===== config.mk =====
export PLATFORM = asap7
export DESIGN_NAME = uart_rx
export DESIGN_NICKNAME = d
export VERILOG_FILES = /design/src/rtl/uart_rx.sv
export SDC_FILE = /design/constraint.sdc
export NUM_CORES = 1
export LEC_CHECK = 0
export BUFFER_PORTS_ARGS = -buffer_cell BUFx2_ASAP7_75t_R
export CAP_MARGIN = 20
export CORE_UTILIZATION = 35
export CORNER = TC
export CTS_CLUSTER_SIZE = 12
export DETAILED_ROUTE_END_ITERATION = 8
export PLACE_DENSITY = 0.65
export SLEW_MARGIN = 20
export SYNTH_ARGS = -nofsm -noshare
export SYNTH_HDL_FRONTEND = slang
export SYNTH_SLANG_ARGS = --single-unit

===== constraint.sdc =====
# times in ps, capacitances in fF
create_clock -name clk -period 310 [get_ports clk]
set_input_delay 62 -clock clk [delete_from_list [all_inputs] [get_ports clk]]
set_output_delay 62 -clock clk [all_outputs]
set_load 2 [all_outputs]

===== src/rtl/uart_rx.sv =====
// 8N1 UART receiver: two-flop synchroniser, mid-bit sampling from a private bit timer,
// one-cycle rx_valid / frame_err pulses and break (held-low line) suppression.
module uart_rx #(
  parameter int CLOCKS_PER_BIT = 5000
) (
  input  logic       clk,
  input  logic       reset,
  input  logic       rx,
  output logic [7:0] rx_data,
  output logic       rx_valid,
  output logic       frame_err,
  output logic       busy
);
  localparam int HALF  = CLOCKS_PER_BIT / 2;
  localparam int CNT_W = $clog2(CLOCKS_PER_BIT);
  localparam logic [CNT_W-1:0] CNT_HALF = CNT_W'(HALF - 1);
  localparam logic [CNT_W-1:0] CNT_LAST = CNT_W'(CLOCKS_PER_BIT - 1);

  typedef enum logic [2:0] {IDLE, START, DATA, STOP, BRK} state_t;

  state_t           state, state_n;
  logic [1:0]       sync;
  logic             rx_s;
  logic [CNT_W-1:0] cnt, cnt_n;
  logic [2:0]       bit_idx, idx_n;
  logic [7:0]       shift, shift_n, data_n;
  logic             valid_n, ferr_n;

  // Flops reset high so a reset never looks like a start edge.
  always_ff @(posedge clk) begin
    if (reset) sync <= 2'b11;
    else       sync <= {sync[0], rx};
  end
  assign rx_s = sync[1];

  always_ff @(posedge clk) begin
    if (reset) begin
      state     <= IDLE;
      cnt       <= '0;
      bit_idx   <= '0;
      shift     <= '0;
      rx_data   <= '0;
      rx_valid  <= 1'b0;
      frame_err <= 1'b0;
    end else begin
      state     <= state_n;
      cnt       <= cnt_n;
      bit_idx   <= idx_n;
      shift     <= shift_n;
      rx_data   <= data_n;
      rx_valid  <= valid_n;
      frame_err <= ferr_n;
    end
  end

  always_comb begin
    state_n = state;
    cnt_n   = cnt;
    idx_n   = bit_idx;
    shift_n = shift;
    data_n  = rx_data;
    valid_n = 1'b0;
    ferr_n  = 1'b0;
    case (state)
      IDLE: begin
        cnt_n = '0;
        if (!rx_s) state_n = START;
      end
      START: begin
        if (cnt == CNT_HALF) begin
          cnt_n   = '0;
          idx_n   = '0;
          state_n = rx_s ? IDLE : DATA;  // high at mid-start: glitch, drop it
        end else begin
          cnt_n = cnt + CNT_W'(1);
        end
      end
      DATA: begin
        if (cnt == CNT_LAST) begin
          cnt_n   = '0;
          shift_n = {rx_s, shift[7:1]};
          if (bit_idx == 3'd7) state_n = STOP;
          else                 idx_n   = bit_idx + 3'd1;
        end else begin
          cnt_n = cnt + CNT_W'(1);
        end
      end
      STOP: begin
        if (cnt == CNT_LAST) begin
          cnt_n = '0;
          if (rx_s) begin
            data_n  = shift;
            valid_n = 1'b1;
            state_n = IDLE;
          end else begin
            ferr_n  = 1'b1;
            state_n = BRK;
          end
        end else begin
          cnt_n = cnt + CNT_W'(1);
        end
      end
      BRK: begin
        // Hold here until the line recovers so a break is not decoded as 0x00 frames.
        cnt_n = '0;
        if (rx_s) state_n = IDLE;
      end
      default: state_n = IDLE;
    endcase
  end

  assign busy = (state != IDLE);
endmodule


===== asap7_excerpts/config.mk =====
# From asap7/config.mk (excerpt)
# The design's config.mk overrides what is set with ?=.
export DONT_USE_CELLS          = *x1p*_ASAP7* *xp*_ASAP7*
export DONT_USE_CELLS          += SDF* ICG*
export IO_PLACER_H             ?= M4
export IO_PLACER_V             ?= M5
export PLACE_DENSITY ?= 0.60
export MIN_ROUTING_LAYER       ?= M2
export MIN_CLK_ROUTING_LAYER   ?= M4
export MAX_ROUTING_LAYER       ?= M7

===== asap7_excerpts/tech.lef =====
# From asap7/lef/asap7_tech_1x_201209.lef (excerpt)
LAYER M2
  TYPE ROUTING ;
  DIRECTION HORIZONTAL ;
  WIDTH 0.018 ;
  PITCH 0.045 0.036 ;
END M2
LAYER M3
  TYPE ROUTING ;
  DIRECTION VERTICAL ;
  PITCH 0.036 ;
  WIDTH 0.018 ;
END M3
LAYER M4
  TYPE ROUTING ;
  DIRECTION HORIZONTAL ;
  PITCH 0.048 ;
  WIDTH 0.024 ;
END M4
LAYER M5
  TYPE ROUTING ;
  DIRECTION VERTICAL ;
  PITCH 0.048 ;
  WIDTH 0.024 ;
END M5
LAYER M6
  TYPE ROUTING ;
  DIRECTION HORIZONTAL ;
  PITCH 0.064 ;
  WIDTH 0.032 ;
END M6
LAYER M7
  TYPE ROUTING ;
  DIRECTION VERTICAL ;
  PITCH 0.064 ;
  WIDTH 0.032 ;
  TYPE ROUTING ;
  DIRECTION VERTICAL ;
END M7
# From asap7/lef/asap7sc7p5t_28_R_1x_220121a.lef (excerpt)
SITE asap7sc7p5t
  CLASS CORE ;
  SIZE 0.054 BY 0.270 ;
END asap7sc7p5t

===== asap7_excerpts/setRC.tcl =====
# From asap7/setRC.tcl (excerpt)
# Resistance in kohm and capacitance in fF, per um of wire. Final timing uses extracted values instead.
set_layer_rc -layer M2 -resistance 4.62311E-02 -capacitance 1.84542E-01
set_layer_rc -layer M3 -resistance 3.63251E-02 -capacitance 1.53955E-01
set_layer_rc -layer M4 -resistance 2.03083E-02 -capacitance 1.89434E-01
set_layer_rc -layer M5 -resistance 1.93005E-02 -capacitance 1.71593E-01
set_layer_rc -layer M6 -resistance 1.18619E-02 -capacitance 1.76146E-01
set_layer_rc -layer M7 -resistance 1.25311E-02 -capacitance 1.47030E-01
set_wire_rc -signal -resistance 3.23151E-02 -capacitance 1.73323E-01
set_wire_rc -clock -resistance 5.13971E-02 -capacitance 1.44549E-01

===== asap7_excerpts/cells.lib =====
/* Parts of the Liberty data used for synthesis and timing (excerpt, values as in the source). It
   holds, for a selection of cell families, the type with the most instances after synthesis of the
   first run. It also covers part of the worst setup path after layout of the first run. Delay
   tables are given for some arcs of that path, cut to the rows and columns near its slews and
   loads. Of an arc's conditions, only those that set its delay on the path are kept. The other
   tables are samples, cut to their first index points. All files have the units and conditions of
   the first. Everything else is left out. */
/* asap7/lib/NLDM/asap7sc7p5t_AO_RVT_TT_nldm_211120.lib.gz */
library (asap7sc7p5t_AO_RVT_TT_nldm_211120) {
  delay_model : table_lookup;
  capacitive_load_unit (1,ff);
  leakage_power_unit : "1pW";
  time_unit : "1ps";
  voltage_unit : "1V";
  nom_temperature : 25;
  nom_voltage : 0.7;
  operating_conditions (PVT_0P7V_25C) {
    process : 1;
    temperature : 25;
    voltage : 0.7;
  }
  lu_table_template (delay_template_7x7_x1) {
    variable_1 : input_net_transition;
    variable_2 : total_output_net_capacitance;
  }
  cell (AO21x1_ASAP7_75t_R) {
    area : 0.08748;
    pin (Y) {
      direction : output;
      function : "(A1 * A2) + (B)";
      max_capacitance : 46.08;
      timing () {
        related_pin : "A1";
        timing_sense : positive_unate;
        timing_type : combinational;
        cell_fall (delay_template_7x7_x1) {
          index_1 ("10, 20");
          index_2 ("0.72, 1.44, 2.88");
          values ( \
            "21.1685, 24.2102, 29.479", \
            "24.4273, 27.4572, 32.7291" \
          );
        }
      }
    }
    pin (A1) {
      direction : input;
      capacitance : 0.556025;
      rise_capacitance : 0.556025;
      fall_capacitance : 0.547479;
    }
    pin (A2) {
      direction : input;
      capacitance : 0.57002;
      rise_capacitance : 0.57002;
      fall_capacitance : 0.56961;
    }
    pin (B) {
      direction : input;
      capacitance : 0.570737;
      rise_capacitance : 0.56451;
      fall_capacitance : 0.570737;
    }
  }
}
/* asap7/lib/NLDM/asap7sc7p5t_INVBUF_RVT_TT_nldm_220122.lib.gz */
library (asap7sc7p5t_INVBUF_RVT_TT_nldm_211120) {
  lu_table_template (delay_template_7x7_x1) {
    variable_1 : input_net_transition;
    variable_2 : total_output_net_capacitance;
  }
  cell (BUFx6f_ASAP7_75t_R) {
    area : 0.1458;
    pin (Y) {
      direction : output;
      function : "A";
      max_capacitance : 184.32;
      timing () {
        related_pin : "A";
        timing_sense : positive_unate;
        timing_type : combinational;
        cell_fall (delay_template_7x7_x1) {
          index_1 ("10, 20, 40");
          index_2 ("2.88, 5.76");
          values ( \
            "17.6858, 19.9362", \
            "21.2604, 23.4789", \
            "27.2737, 29.6023" \
          );
        }
      }
    }
    pin (A) {
      direction : input;
      capacitance : 1.20287;
      rise_capacitance : 1.20169;
      fall_capacitance : 1.20287;
    }
  }
  cell (INVx1_ASAP7_75t_R) {
    area : 0.04374;
    leakage_power () {
      value : 51.1588;
    }
    pin (Y) {
      direction : output;
      function : "!A";
      max_capacitance : 46.08;
    }
    pin (A) {
      direction : input;
      capacitance : 0.619928;
      rise_capacitance : 0.619928;
      fall_capacitance : 0.619647;
    }
  }
}
/* asap7/lib/NLDM/asap7sc7p5t_OA_RVT_TT_nldm_211120.lib.gz */
library (asap7sc7p5t_OA_RVT_TT_nldm_211120) {
  lu_table_template (delay_template_7x7_x1) {
    variable_1 : input_net_transition;
    variable_2 : total_output_net_capacitance;
  }
  power_lut_template (power_template_7x7_x1) {
    variable_1 : input_transition_time;
    variable_2 : total_output_net_capacitance;
  }
  cell (OA211x2_ASAP7_75t_R) {
    area : 0.11664;
    leakage_power () {
      value : 158.446;
    }
    pin (Y) {
      direction : output;
      function : "(A1 * B * C) + (A2 * B * C)";
      max_capacitance : 92.16;
      timing () {
        related_pin : "B";
        timing_sense : positive_unate;
        timing_type : combinational;
        when : "(A1 * A2 * C)";
        cell_fall (delay_template_7x7_x1) {
          index_1 ("5, 10, 20");
          index_2 ("2.88, 5.76");
          values ( \
            "39.0991, 45.5272", \
            "40.8781, 47.2683", \
            "44.159, 50.5925" \
          );
        }
      }
      internal_power () {
        related_pin : "C";
        when : "(!A1 * A2 * B)";
        rise_power (power_template_7x7_x1) {
          index_1 ("5, 10");
          index_2 ("1.44, 2.88, 5.76");
          values ( \
            "0.182451, 0.188444, 0.196101", \
            "0.18054, 0.186668, 0.194851" \
          );
        }
      }
    }
    pin (A1) {
      direction : input;
      capacitance : 0.488092;
      rise_capacitance : 0.483123;
      fall_capacitance : 0.488092;
    }
    pin (A2) {
      direction : input;
      capacitance : 0.516908;
      rise_capacitance : 0.516651;
      fall_capacitance : 0.516908;
    }
    pin (B) {
      direction : input;
      capacitance : 0.393812;
      rise_capacitance : 0.393812;
      fall_capacitance : 0.387549;
    }
    pin (C) {
      direction : input;
      capacitance : 0.404454;
      rise_capacitance : 0.404454;
      fall_capacitance : 0.395856;
    }
  }
}
/* asap7/lib/NLDM/asap7sc7p5t_SEQ_RVT_TT_nldm_220123.lib */
library (asap7sc7p5t_SEQ_RVT_TT_nldm_220123) {
  lu_table_template (delay_template_7x7) {
    variable_1 : input_net_transition;
    variable_2 : total_output_net_capacitance;
  }
  power_lut_template (passive_power_template_7x1) {
    variable_1 : input_transition_time;
  }
  cell (DFFHQNx1_ASAP7_75t_R) {
    area : 0.2916;
    leakage_power () {
      value : 229.737;
    }
    pin (QN) {
      direction : output;
      function : "IQN";
      max_capacitance : 46.08;
      timing () {
        related_pin : "CLK";
        timing_sense : non_unate;
        timing_type : rising_edge;
        cell_fall (delay_template_7x7) {
          index_1 ("10, 20, 40, 80");
          index_2 ("1.44, 2.88");
          values ( \
            "52.3665, 60.6831", \
            "55.6394, 63.9543", \
            "61.2689, 69.5821", \
            "69.0054, 77.3232" \
          );
        }
      }
    }
    pin (CLK) {
      direction : input;
      capacitance : 0.474736;
      rise_capacitance : 0.474467;
      fall_capacitance : 0.474736;
      internal_power () {
        when : "(!D * !QN)";
        fall_power (passive_power_template_7x1) {
          index_1 ("5, 10, 20");
          values ( \
            "0.573837, 0.570405, 0.564506" \
          );
        }
      }
    }
    pin (D) {
      direction : input;
      capacitance : 0.558822;
      rise_capacitance : 0.558822;
      fall_capacitance : 0.555706;
    }
    ff (IQN,IQNN) {
      clocked_on : "CLK";
      next_state : "!D";
    }
  }
}
/* asap7/lib/NLDM/asap7sc7p5t_SIMPLE_RVT_TT_nldm_211120.lib.gz */
library (asap7sc7p5t_SIMPLE_RVT_TT_nldm_211120) {
  lu_table_template (delay_template_7x7_x1) {
    variable_1 : input_net_transition;
    variable_2 : total_output_net_capacitance;
  }
  cell (AND2x2_ASAP7_75t_R) {
    area : 0.08748;
    pin (Y) {
      direction : output;
      function : "(A * B)";
      max_capacitance : 92.16;
      timing () {
        related_pin : "A";
        timing_sense : positive_unate;
        timing_type : combinational;
        cell_fall (delay_template_7x7_x1) {
          index_1 ("5, 10, 20");
          index_2 ("1.44, 2.88");
          values ( \
            "19.9919, 23.1239", \
            "21.725, 24.9537", \
            "25.4196, 28.5315" \
          );
        }
      }
    }
    pin (A) {
      direction : input;
      capacitance : 0.483326;
      rise_capacitance : 0.483326;
      fall_capacitance : 0.470103;
    }
    pin (B) {
      direction : input;
      capacitance : 0.526322;
      rise_capacitance : 0.526025;
      fall_capacitance : 0.526322;
    }
  }
  cell (NAND2x1_ASAP7_75t_R) {
    area : 0.08748;
    leakage_power () {
      value : 91.2355;
    }
    pin (Y) {
      direction : output;
      function : "(!A) + (!B)";
      max_capacitance : 46.08;
    }
    pin (A) {
      direction : input;
      capacitance : 0.990183;
      rise_capacitance : 0.990183;
      fall_capacitance : 0.953971;
    }
    pin (B) {
      direction : input;
      capacitance : 0.990331;
      rise_capacitance : 0.988843;
      fall_capacitance : 0.990331;
    }
  }
  cell (OR3x1_ASAP7_75t_R) {
    area : 0.08748;
    pin (Y) {
      direction : output;
      function : "(A) + (B) + (C)";
      max_capacitance : 46.08;
      timing () {
        related_pin : "B";
        timing_sense : positive_unate;
        timing_type : combinational;
        cell_fall (delay_template_7x7_x1) {
          index_1 ("10, 20");
          index_2 ("0.72, 1.44");
          values ( \
            "28.5706, 32.1562", \
            "30.9661, 34.5532" \
          );
        }
      }
    }
    pin (A) {
      direction : input;
      capacitance : 0.591509;
      rise_capacitance : 0.591509;
      fall_capacitance : 0.589412;
    }
    pin (B) {
      direction : input;
      capacitance : 0.553062;
      rise_capacitance : 0.541743;
      fall_capacitance : 0.553062;
    }
    pin (C) {
      direction : input;
      capacitance : 0.553348;
      rise_capacitance : 0.540973;
      fall_capacitance : 0.553348;
    }
  }
}

# Word-level counts from Yosys, hierarchy flattened
# Cells that the tools add are included.
# totals
output_inout_bits	11
wordCells	55
reg_bits	39
# op_classes
eq_ne	14
addsub	2
reduce_logical	11
mux	18
bitwise	2
# op_table
op	count
13-bit case mux with 3 select lines	1
3-bit 2-to-1 mux	10
13-bit 2-to-1 mux	2
3-bit case mux with 5 select lines	1
2-bit != test, second input constant	7
13-bit by 1-bit adder with 13-bit output, second input constant	1
13-bit by 12-bit equality test with 1-bit output, second input constant	1
13-bit equality test, second input constant	1
3-bit by 2-bit equality test with 1-bit output, second input constant	2
3-bit equality test, second input constant	2
3-bit case mux with 2 select lines	1
6-bit AND reduction	1
3-bit nonzero test	2
4-bit AND reduction	1
2-bit OR reduction	2
3-bit by 1-bit adder with 3-bit output, second input constant	1
3-bit by 1-bit equality test with 1-bit output, second input constant	1
3-bit zero test	1
3-bit AND reduction	1
3-bit OR reduction	1
1-bit 2-to-1 mux	2
2-bit 2-to-1 mux	1
1-bit NOT	2
2-bit AND reduction	1
2-bit nonzero test	1

# Logic depth before layout (Yosys ltp)
# Gate-level depths: netlist of the first run.
# depth
depth_word	4
depth_mapped	8
mapped_depth_nobuf	6

# Worst setup path before layout of the first run
# Ideal clock, no wire load.
# synth_timing
path_kind	register -> register
start	reg cnt[2]
end	reg cnt[12]
setup_ps	14.5
path_buffers	0
period_less_slack_ps	326.8
required_time_ps	295.5
arrival_time_ps	312.3
setup_slack_ps	-16.8
path_stages_with_launch	7
cell_sequence	DFFHQNx1 > OR4x1 > OR3x1 > OR4x1 > OR5x1 > XOR2x2 > AND2x4
# synth_via
elab_chain_cells	3
word_cells_on_any_way	6
# synth_lines
item	line	text
from (decl)	24	logic [CNT_W-1:0] cnt, cnt_n;
from (signal assigned)	47	cnt <= cnt_n;
13-bit by 1-bit adder with 13-bit output, or another cell as far along	75, 85, 100	
13-bit 2-to-1 mux, on equally long branches	79, 89, 70	
13-bit case mux with 3 select lines *	64	case (state)
# Every way passes the cells marked *; elsewhere a longest branch is shown, timed or not.
# A chain may end at the register's enable or synchronous reset.

# Final worst setup path of the first run
# layout_timing
start	reg cnt[0]
end	reg cnt[9]
# The elaborated chain is that of the path after synthesis.

# Cells and area after synthesis of the first run, for the excerpt's cell types
# synth_cells_by_type
cell	count	total_area_um2
DFFHQNx1	39	11.372
INVx1	29	1.268
NAND2x1	24	2.100
OA211x2	19	2.216
AO21x1	10	0.875
OR3x1	9	0.787
AND2x2	6	0.525
other types (18)	65	6.780
total	201	25.923

# Slew, load and delay along the final worst setup path of the first run
# With extracted wires. A load is pins plus wire; the timer also models wire resistance, so a delay can differ from the table's value at that load.
# layout_launch
path_kind	register -> register
launch_clk_at_ps	52.7
# layout_path_arcs
cell	pins	edges	input_wire_delay_ps	input_transition_ps	fanout	load_cap_fF	cell_delay_ps
DFFHQNx1	CLK -> QN	rise -> fall	0.0	34.6	3	2.04	63.1
OR2x2	A -> Y	fall -> fall	0.2	30.0	2	1.23	29.1
OR5x1	D -> Y	fall -> fall	0.1	10.7	3	1.98	53.2
BUFx3	A -> Y	fall -> fall	0.1	25.9	4	2.90	26.0
OR3x1	B -> Y	fall -> fall	0.2	11.8	1	0.71	28.9
AO21x1	A1 -> Y	fall -> fall	0.1	12.0	1	0.49	20.8
OA211x2	B -> Y	fall -> fall	0.0	8.3	3	3.32	41.0
BUFx6f	A -> Y	fall -> fall	0.5	22.4	6	4.34	23.0
AND2x2	A -> Y	fall -> fall	0.3	10.1	1	0.62	19.9
# layout_path_end
arrival_time_ps	359.4
required_time_ps	362.3
setup_slack_ps	3.0

==> flow_summary.toml, run 1 <==
[synthesis]
synth-seq-area-share_pct = 43.9
synth_simple_gate_area_share_pct = 27.7
synth_xor_area_share_pct = 3.77
synth.net_count = 204
ys_types = 25
post_syn_instances = 201
syn-mean-instance-area_um2 = 0.129
synth_top_cell_by_area = "DFFHQNx1_ASAP7_75t_R"
netlist_top_cells_area = "DFFHQNx1_ASAP7_75t_R 44%, OA211x2_ASAP7_75t_R 8.5%, NAND2x1_ASAP7_75t_R 8.1%"
yosysWarnings = 1
synth_compound_area_share_pct = 17.0
postSynthRegisterBits = 39
netlist.area_leader.share_pct = 43.9
mappedNetlistArea_um2 = 25.9
post_synth_fa_ha_maj_area_fraction_pct = 0
synth_comb_area_leader = "simple AND/OR/NAND/NOR gates"

[pwr]
vdd.ir_drop.worst_uv = 2480
totalPowerFinal_mw = 0.328
p_per_area_nw_per_um2 = 10300
static-leakage-power_nw = 33.4

[cells_and_area]
areaGrowthSynthToFinish_pct = 23.2
nets = 250
n_antenna_cell = 0
most_common_cell_after_layout_fill_and_taps_aside = "DFFHQNx1_ASAP7_75t_R"
final_layout_size_suffix_gt1_share_pct = 39.1
layout_common_cells = "39 x DFFHQNx1_ASAP7_75t_R, 31 x BUFx3_ASAP7_75t_R, 29 x INVx1_ASAP7_75t_R, 24 x NAND2x1_ASAP7_75t_R, 20 x BUFx2_ASAP7_75t_R"

[clock_tree]
cts_hold_repair.buffers = 0
clkTransAtPathRegs_ps = 37
max-clock-path-buffers = 2
numCtsBuffers = 5
cts_tree = "built"
total_number_of_h_tree_levels = 2
cell_at_the_root_of_the_clock_tree = "BUFx2_ASAP7_75t_R"
cts_sinks = 39
worst_skew_pair.late_latency_ps = 53

[placed_design]
place_hpwl_um = 310
numPortBuffers = 13
place_congestion = 0.535

[die]
io_pins = 14
die_height_um = 10.6
die_w_um = 10.6
floorplan.initialDensity_pct = 36.3
rows = 31
core-area_um2 = 71.4
design.die.area_um2 = 112

[worst_setup_path]
criticalPathCategory = "reg -> reg"
worst_ep_arrival_time_ps = 359
crit_path_end_kind = "flop"
crit_path_max_fanout = 6
critPathRequiredTime_ps = 362
start_kind = "flop"

[route]
route.m4.wl_um = 27
initialDrtViolationCount = 42
routed_wire_length_per_instance_um = 1.36
drt-m2-wl_um = 183
postRouteWirelength_um = 423
drc_errors = 0
num_vias = 1826
m3WireLength_um = 200
drtAntennaViolNets = 0
vias_per_cell = 5.89
firstDrtPassIters = 2

[hold_path]
holdCritPathClass = "in -> reg"

[sta]
slew_limit_headroom_pct = 77.8
tightestPinTransition_ps = 70.9
hold_viol_final = 0
totalNegativeSetupSlack_ps = 0
min_cycle_time_layout_ps = 307
fin_skew_ps = 4.81
achievable-frequency_ghz = 3.26
timing.final.setup_violations = 0
timing.final.max_slew_violations = 0
rsz_0062_raised_after_global_routing = "yes"
min_period_over_period_pct = 99.0

[job]
drv_cap = 0

[global_route]
grt_use_total_pct = 4.85
wire_length_of_the_first_global_routing_pass_um = 706
maximum_number_of_pins_on_one_net_before_global_route_repair = 24
vias_in_the_first_global_route = 1657
globalRoute.totalOverflow = 0

[status]
status = "finished clean"
==> repair_timing <==
item / in CTS / in global routing
gates resized for setup: 0 / 3
pin swaps: 0 / 5
setup buffers: 1 / 1
setup endpoints to repair: 1 / 9
==> worst paths after layout <==
path	start	depth (start not counted)	endpoint	slack, ps
worst min register to register	sync[0]	1	sync[1]	45
worst max-delay path	cnt[0]	8	cnt[9]	3
worst max register to register	cnt[0]	8	cnt[9]	3
worst min-delay path	reset	2	rx_valid	23
==> cell usage after synthesis, drive strengths merged <==
cell type  count
NAND2         24
AO32           1
OA21           4
AND2           7
DFFHQN        39
OR4            5
AO21          10
BUF            9
NOR2           6
OR2            6
OA211         19
AOI221         1
NOR3           1
OAI21          2
AOI21          3
XOR2           3
AND4           2
INV           29
XNOR2          3
OR5            4
AND3          14
OR3            9
==> layout make-up <==
| cell class | count | area [um^2] |
|---|---|---|
| Multi-Input combinational cell | 124 | 12.6 |
| Sequential cell | 39 | 11.4 |
| Tap cell | 62 | 1.81 |
| Inverter | 29 | 1.27 |
| Timing Repair Buffer | 48 | 4.21 |
| Fill cell | 369 | 39.5 |
| Clock buffer | 8 | 0.714 |
==> metal layers <==
layer  up-vias  track usage (%)  part of all wire [%]
M7           -                0                     0
M6           0                0                     0
M5           0             1.55                   2.4
M4          12             1.96                   6.4
M3          53             9.04                    47
M2         992             11.2                    43
M1         769                -                     -
==> logic make-up after synthesis <==
kind of cell,Yosys count
and+or+nand+nor,78
AOI/OAI and AO/OA,40
DFF,39
buffers and inverters,38
xor gates and xnor gates,6
==> sequential cells by signal, summed over array words and instances, names as in the netlist <==
| name | flops |
|---|---|
| rx_data | 8 |
| shift | 8 |
| sync | 2 |
| frame_err | 1 |
| rx_valid | 1 |
| bit_idx | 3 |
| cnt | 13 |
| state | 3 |
==> critical path, stage by stage, from the launching register on <==
cell	delay [ps]
DFFHQNx1_ASAP7_75t_R	63
OR2x2_ASAP7_75t_R	29
OR5x1_ASAP7_75t_R	53
BUFx3_ASAP7_75t_R	26
OR3x1_ASAP7_75t_R	29
AO21x1_ASAP7_75t_R	21
OA211x2_ASAP7_75t_R	41
BUFx6f_ASAP7_75t_R	23
AND2x2_ASAP7_75t_R	20
==> power breakdown <==
group	switching (mW)	internal, mW	total (mW)
Combinational	0.0406	0.0434	0.0840
Sequential	0.00378	0.156	0.159
Clock	0.0481	0.0362	0.0842
==> metrics by stage <==
step / setup WS (ps) / utilization, % / instance area [um^2] / hold WS [ps] / cells
after global placement: 7.50 / 43.3 / 31.0 / 46.3 / 300
after floorplan: -12.0 / - / 25.9 / 45.7 / 201
after detailed placement: 6.37 / 43.3 / 31.0 / 46.7 / 300
after global routing: -4.54 / 44.7 / 31.9 / 17.3 / 310
final: 2.97 / 44.7 / 31.9 / 22.7 / 310
after CTS: 1.20 / 44.5 / 31.8 / 21.3 / 309
Power figures use the tool's default switching activity.
==> inputs of run 2 (changes only) <==
Settings changed: ABC_AREA set to 1.
==> run 2 against run 1 <==
Compared with the run above:
- core utilization down 5.2 points
- clock power fell by 5.5%
- critical path type unchanged
- hold slack got worse by 0.76 ps
- critical endpoint is now cnt[12]
- maximum frequency increased by 7.7%
- total power fell by 14%
- die area rose by 22%
- largest power group unchanged
==> flow_summary.toml, run 2 <==
[synthesis]
synth.cells.most_frequent = "39 x DFFHQNx1_ASAP7_75t_R, 38 x INVx1_ASAP7_75t_R, 29 x AOI21x1_ASAP7_75t_R, 27 x OAI21x1_ASAP7_75t_R, 25 x NOR2x1_ASAP7_75t_R"
yosysWarnings = 1
postSynthRegisterBits = 39
syn-mean-instance-area_um2 = 0.131
synth-seq-area-share_pct = 34.4
ys_types = 26
postSynth.asyncResetShare_pct = 0
netlist.area_leader.share_pct = 34.4
mappedNetlistArea_um2 = 33.1
synth-main-ff-cell = "DFFHQNx1_ASAP7_75t_R"
synth_top_cell_by_area = "DFFHQNx1_ASAP7_75t_R"
post_syn_instances = 253
synth_most_common_cell = "DFFHQNx1_ASAP7_75t_R"
synth.net_count = 256
netlist_top_cells_area = "DFFHQNx1_ASAP7_75t_R 34%, AOI21x1_ASAP7_75t_R 10%, OAI21x1_ASAP7_75t_R 9.5%"

[worst_setup_path]
crit_path_end_kind = "flop"
critPathRequiredTime_ps = 350
start_kind = "flop"
crit_path_max_fanout = 13
criticalPathCategory = "reg -> reg"
worst_ep_arrival_time_ps = 325

[route]
initialDrtViolationCount = 46
drtAntennaViolNets = 0
num_vias = 1901
m3WireLength_um = 197
routed_wire_length_per_instance_um = 1.33
firstDrtPassIters = 3
drt-m2-wl_um = 221
route.m4.wl_um = 24
vias_per_cell = 5.57
postRouteWirelength_um = 455
drc_errors = 0

[placed_design]
dpl.cell_count = 333
place_congestion = 0.497
numPortBuffers = 13
place_hpwl_um = 367

[clock_tree]
worst_skew_pair.late_latency_ps = 56
postCtsSetupRepairBufs = 0
cts_sinks = 39
total_number_of_h_tree_levels = 2
max-clock-path-buffers = 2
cts_hold_repair.buffers = 0
clkTransAtPathRegs_ps = 41
numCtsBuffers = 5
cts_tree = "built"
cell_at_the_root_of_the_clock_tree = "BUFx2_ASAP7_75t_R"
cts_resized = 0

[sta]
achievable-frequency_ghz = 3.51
tightestPinTransition_ps = 145
fin_skew_ps = 6.12
min_period_over_period_pct = 92.0
slew_limit_headroom_pct = 54.7
totalNegativeSetupSlack_ps = 0
min_cycle_time_layout_ps = 285
timing.final.setup_violations = 0
timing.final.max_slew_violations = 0
rsz_0062_raised_after_global_routing = "no"
hold_viol_final = 0

[hold_path]
holdCritPathClass = "in -> reg"

[job]
drv_cap = 0

[cells_and_area]
layout_common_cells = "39 x DFFHQNx1_ASAP7_75t_R, 38 x INVx1_ASAP7_75t_R, 29 x AOI21x1_ASAP7_75t_R, 27 x OAI21x1_ASAP7_75t_R, 25 x NOR2x1_ASAP7_75t_R"
final_layout_size_suffix_gt1_share_pct = 23.2
nets = 273
post_layout_nonfiller_instances = 341
largest_register_ff_count = 13
largest_register = "cnt"
utilization_pct = 39.5
areaGrowthSynthToFinish_pct = 9.12
n_antenna_cell = 0
top_regs = "cnt x13, rx_data x8, shift x8"
most_common_cell_after_layout_fill_and_taps_aside = "DFFHQNx1_ASAP7_75t_R"

[status]
status = "finished clean"

[pwr]
vdd.ir_drop.worst_uv = 2520
static-leakage-power_nw = 30.4
p_per_area_nw_per_um2 = 7780

[global_route]
wire_length_of_the_first_global_routing_pass_um = 814
globalRoute.totalOverflow = 0
maximum_number_of_pins_on_one_net_before_global_route_repair = 18
grt_use_total_pct = 4.51
vias_in_the_first_global_route = 1779

[die]
design.die.area_um2 = 137
die_height_um = 11.7
core-area_um2 = 91.3
floorplan.initialDensity_pct = 36.2
die_w_um = 11.7
io_pins = 14
rows = 35
## run 2: cell count changes in the layout (fill, tap and decap cells not counted), moves of 5 or more
cell / previous run / this run
NOR2x2_ASAP7_75t_R: 0 / 7
OR3x1_ASAP7_75t_R: 9 / 2
NAND3x1_ASAP7_75t_R: 0 / 15
BUFx3_ASAP7_75t_R: 31 / 3
NAND2x2_ASAP7_75t_R: 0 / 6
INVx1_ASAP7_75t_R: 29 / 38
OR4x1_ASAP7_75t_R: 5 / 0
AOI21x1_ASAP7_75t_R: 3 / 29
NOR2x1_ASAP7_75t_R: 6 / 25
OR2x2_ASAP7_75t_R: 6 / 1
OA211x2_ASAP7_75t_R: 19 / 0
OAI21x1_ASAP7_75t_R: 2 / 27
AND3x1_ASAP7_75t_R: 14 / 7
## run 2: layout make-up
cell class	instances	area, um^2
clock inverters	3	0.496
well taps	70	2.04
clock buffers	5	0.365
flip-flops and latches	39	11.4
multi-input cells	165	18.6
fillers	446	55.2
inverters	43	2.04
repair buffers	16	1.21
## run 2: path summary, 6_finish.rpt
path                 from  endpoint  slack, ps  depth (start not counted)
setup / recovery   cnt[2]   cnt[12]         25                          7
setup reg to reg   cnt[2]   cnt[12]         25                          7
hold reg to reg   sync[0]   sync[1]         44                          1
hold / removal         rx   sync[0]         22                          2
## run 2: routing by layer
layer / vias up / global-route usage (%) / share of wire, %
M1: 830 / - / -
M2: 1012 / 11.9 / 49
M3: 49 / 7.54 / 43
M4: 10 / 1.23 / 5.3
M5: 0 / 1.52 / 2.9
M6: 0 / 0 / 0
M7: - / 0 / 0
## run 2: logic make-up (layout without fill, tap and decap cells)
| logic type | Yosys count | after routing | synth area share, % |
|---|---|---|---|
| AOI/OAI and AO/OA | 63 | 63 | 21.6 |
| buffers and inverters | 49 | 67 | 9.48 |
| xor gates and xnor gates | 8 | 8 | 3.88 |
| and+or+nand+nor | 94 | 94 | 30.6 |
| DFF | 39 | 39 | 34.4 |
## run 2: worst max-delay path, cell delays in order (launching register included)
cell and delay (ps):
DFFHQNx1_ASAP7_75t_R 85, NOR2x2_ASAP7_75t_R 24, NAND2x2_ASAP7_75t_R 19, NOR2x2_ASAP7_75t_R 15, NAND2x2_ASAP7_75t_R 20, AND2x2_ASAP7_75t_R 25
OAI21x1_ASAP7_75t_R 48, AOI21x1_ASAP7_75t_R 27
## run 2: where the power goes
| part | switching [mW] | total [mW] | internal [mW] |
|---|---|---|---|
| logic | 0.0342 | 0.0482 | 0.0139 |
| registers | 0.00253 | 0.153 | 0.150 |
| clock network | 0.0573 | 0.0796 | 0.0224 |
## run 2: per-stage QoR
step                      area (um^2)  setup WS (ps)  total power [mW]  hold slack (ps)
after detailed placement         35.2           32.8             0.208             46.8
after CTS                        36.1           24.8             0.283             20.2
final                            36.1           24.8             0.281             21.9
after global placement           35.2           36.6             0.208             46.0
after floorplan                  33.1           49.5             0.205             45.6
after global routing             36.1           11.8             0.290             16.7
==> inputs of run 3 (changes only) <==
Settings changed: RECOVER_POWER set to 50.
==> run 3 against run 2 <==
Compared with the run above:
- count of clock-buffer cells in the layout unchanged
- hold slack better by 0.063 ps
- wire length up 0.44%
- setup slack worse by 3.8 ps
- final cell count unchanged
- register-to-register slack worse by 4 ps
- non-clock buffer count unchanged
- global-route usage unchanged
- combinational power down 1%
- critical path depth unchanged
- highest routed layer unchanged
==> flow_summary.toml, run 3 (same netlist as run 2, synthesis figures left out) <==
[placed_design]
place_congestion = 0.497
place_worst_setup_slack_ps = 32.8
numPortBuffers = 13
place_hpwl_um = 367

[worst_setup_path]
start_kind = "flop"
cpMaxStageDelayCell = "DFFHQNx1_ASAP7_75t_R"
crit_path_max_incr_delay_ps = 85
crit_path_end_kind = "flop"
critPathRequiredTime_ps = 350
cell_by_cell_trace_of_the_critical_path = "NOR2x2, NAND2x1, NOR2x2, NAND2x2, AND2x2, OAI21x1, AOI21x1"
crit_path_frequent_cell = "NOR2x2_ASAP7_75t_R"
crit_path_max_fanout = 13
criticalPathCategory = "reg -> reg"
ff2ff_setup_slack_ps = 21
worst_ep_arrival_time_ps = 329

[cells_and_area]
n_antenna_cell = 0
largest_register_ff_count = 13
top_regs = "cnt x13, rx_data x8, shift x8"
final_layout_size_suffix_gt1_share_pct = 22.5
areaGrowthSynthToFinish_pct = 8.73
layout_common_cells = "39 x DFFHQNx1_ASAP7_75t_R, 38 x INVx1_ASAP7_75t_R, 29 x AOI21x1_ASAP7_75t_R, 27 x OAI21x1_ASAP7_75t_R, 26 x NOR2x1_ASAP7_75t_R"
most_common_cell_after_layout_fill_and_taps_aside = "DFFHQNx1_ASAP7_75t_R"
largest_register = "cnt"
nets = 273

[die]
core-area_um2 = 91.3
rows = 35
design.die.area_um2 = 137
io_pins = 14
die_height_um = 11.7
die_w_um = 11.7
floorplan.initialDensity_pct = 36.2

[clock_tree]
cell_at_the_root_of_the_clock_tree = "BUFx2_ASAP7_75t_R"
postCtsSetupRepairBufs = 0
numCtsBuffers = 5
worst_skew_pair.late_latency_ps = 56
cts_resized = 0
max-clock-path-buffers = 2
clkTransAtPathRegs_ps = 41
total_number_of_h_tree_levels = 2
cts_tree = "built"
cts_hold_repair.buffers = 0
cts_sinks = 39

[route]
firstDrtPassIters = 3
routed_wire_length_per_instance_um = 1.34
drc_errors = 0
drtAntennaViolNets = 0
vias_per_cell = 5.57
postRouteWirelength_um = 457
num_vias = 1898
initialDrtViolationCount = 38

[sta]
layout_setup_ws_ps = 21.1
rsz_0062_raised_after_global_routing = "no"
min_period_over_period_pct = 93.2
fin_skew_ps = 6.20
min_cycle_time_layout_ps = 289
timing.final.setup_violations = 0
slew_limit_headroom_pct = 54.7
achievable-frequency_ghz = 3.46
timing.final.max_slew_violations = 0
totalNegativeSetupSlack_ps = 0
tightestPinTransition_ps = 145
hold_viol_final = 0

[pwr]
vdd.ir_drop.worst_uv = 2520
p_per_area_nw_per_um2 = 7790
static-leakage-power_nw = 30.2

[global_route]
vias_in_the_first_global_route = 1779
maximum_number_of_pins_on_one_net_before_global_route_repair = 18
globalRoute.totalOverflow = 0
wire_length_of_the_first_global_routing_pass_um = 814
grt_use_total_pct = 4.51

[hold_path]
holdCritPathClass = "in -> reg"

[status]
status = "finished clean"

[job]
drv_cap = 0
==> run 3: cell types whose count changed in the layout (fill, tap and decap cells not counted) <==
cell                 previous run  this run
NOR2x1_ASAP7_75t_R             25        26
BUFx2_ASAP7_75t_R              18        19
NOR2x2_ASAP7_75t_R              7         6
NAND2x1_ASAP7_75t_R            20        21
NAND2x2_ASAP7_75t_R             6         5
BUFx3_ASAP7_75t_R               3         2
==> run 3: per-stage QoR <==
| step | util, % | total power [mW] | hold slack [ps] | cells | instance area (um^2) |
|---|---|---|---|---|---|
| after floorplan | - | 0.205 | 45.6 | 253 | 33.1 |
| after global placement | 38.6 | 0.208 | 46.0 | 333 | 35.2 |
| after detailed placement | 38.6 | 0.208 | 46.8 | 333 | 35.2 |
| after CTS | 39.5 | 0.283 | 20.2 | 341 | 36.1 |
| after global routing | 39.4 | 0.290 | 16.7 | 341 | 36.0 |
| final | 39.4 | 0.280 | 22.0 | 341 | 36.0 |
==> run 3: worst max-delay path, delay by kind of cell (launching register included) <==
kind               cells  cell delay [ps]
and+or+nand+nor        5              108
DFF                    1               85
AOI/OAI and AO/OA      2               74
==> run 3: layer usage <==
layer | wire length, um | up-vias | track usage, %
M7 | 0 | - | 0
M6 | 0 | 0 | 0
M5 | 13 | 0 | 1.52
M4 | 24 | 10 | 1.23
M3 | 196 | 47 | 7.54
M2 | 223 | 1011 | 11.9
M1 | - | 830 | -
==> run 3: layout make-up <==
cell class,instances,area [um^2]
inverters,43,2.04
repair buffers,16,1.20
multi-input cells,165,18.5
clock buffers,5,0.365
flip-flops and latches,39,11.4
fillers,445,55.4
well taps,70,2.04
clock inverters,3,0.496
==> run 3: report_power, final <==
group / internal (mW) / switching (mW) / total [mW]
registers: 0.150 / 0.00251 / 0.153
clock network: 0.0224 / 0.0573 / 0.0797
logic: 0.0138 / 0.0338 / 0.0477
total: 0.187 / 0.0937 / 0.280
==> run 3: final timing paths <==
check,depth (start not counted),to,from
worst min-delay path,2,sync[0],rx
worst min register to register,1,sync[1],sync[0]
worst max-delay path,7,cnt[12],cnt[2]
worst max register to register,7,cnt[12],cnt[2]
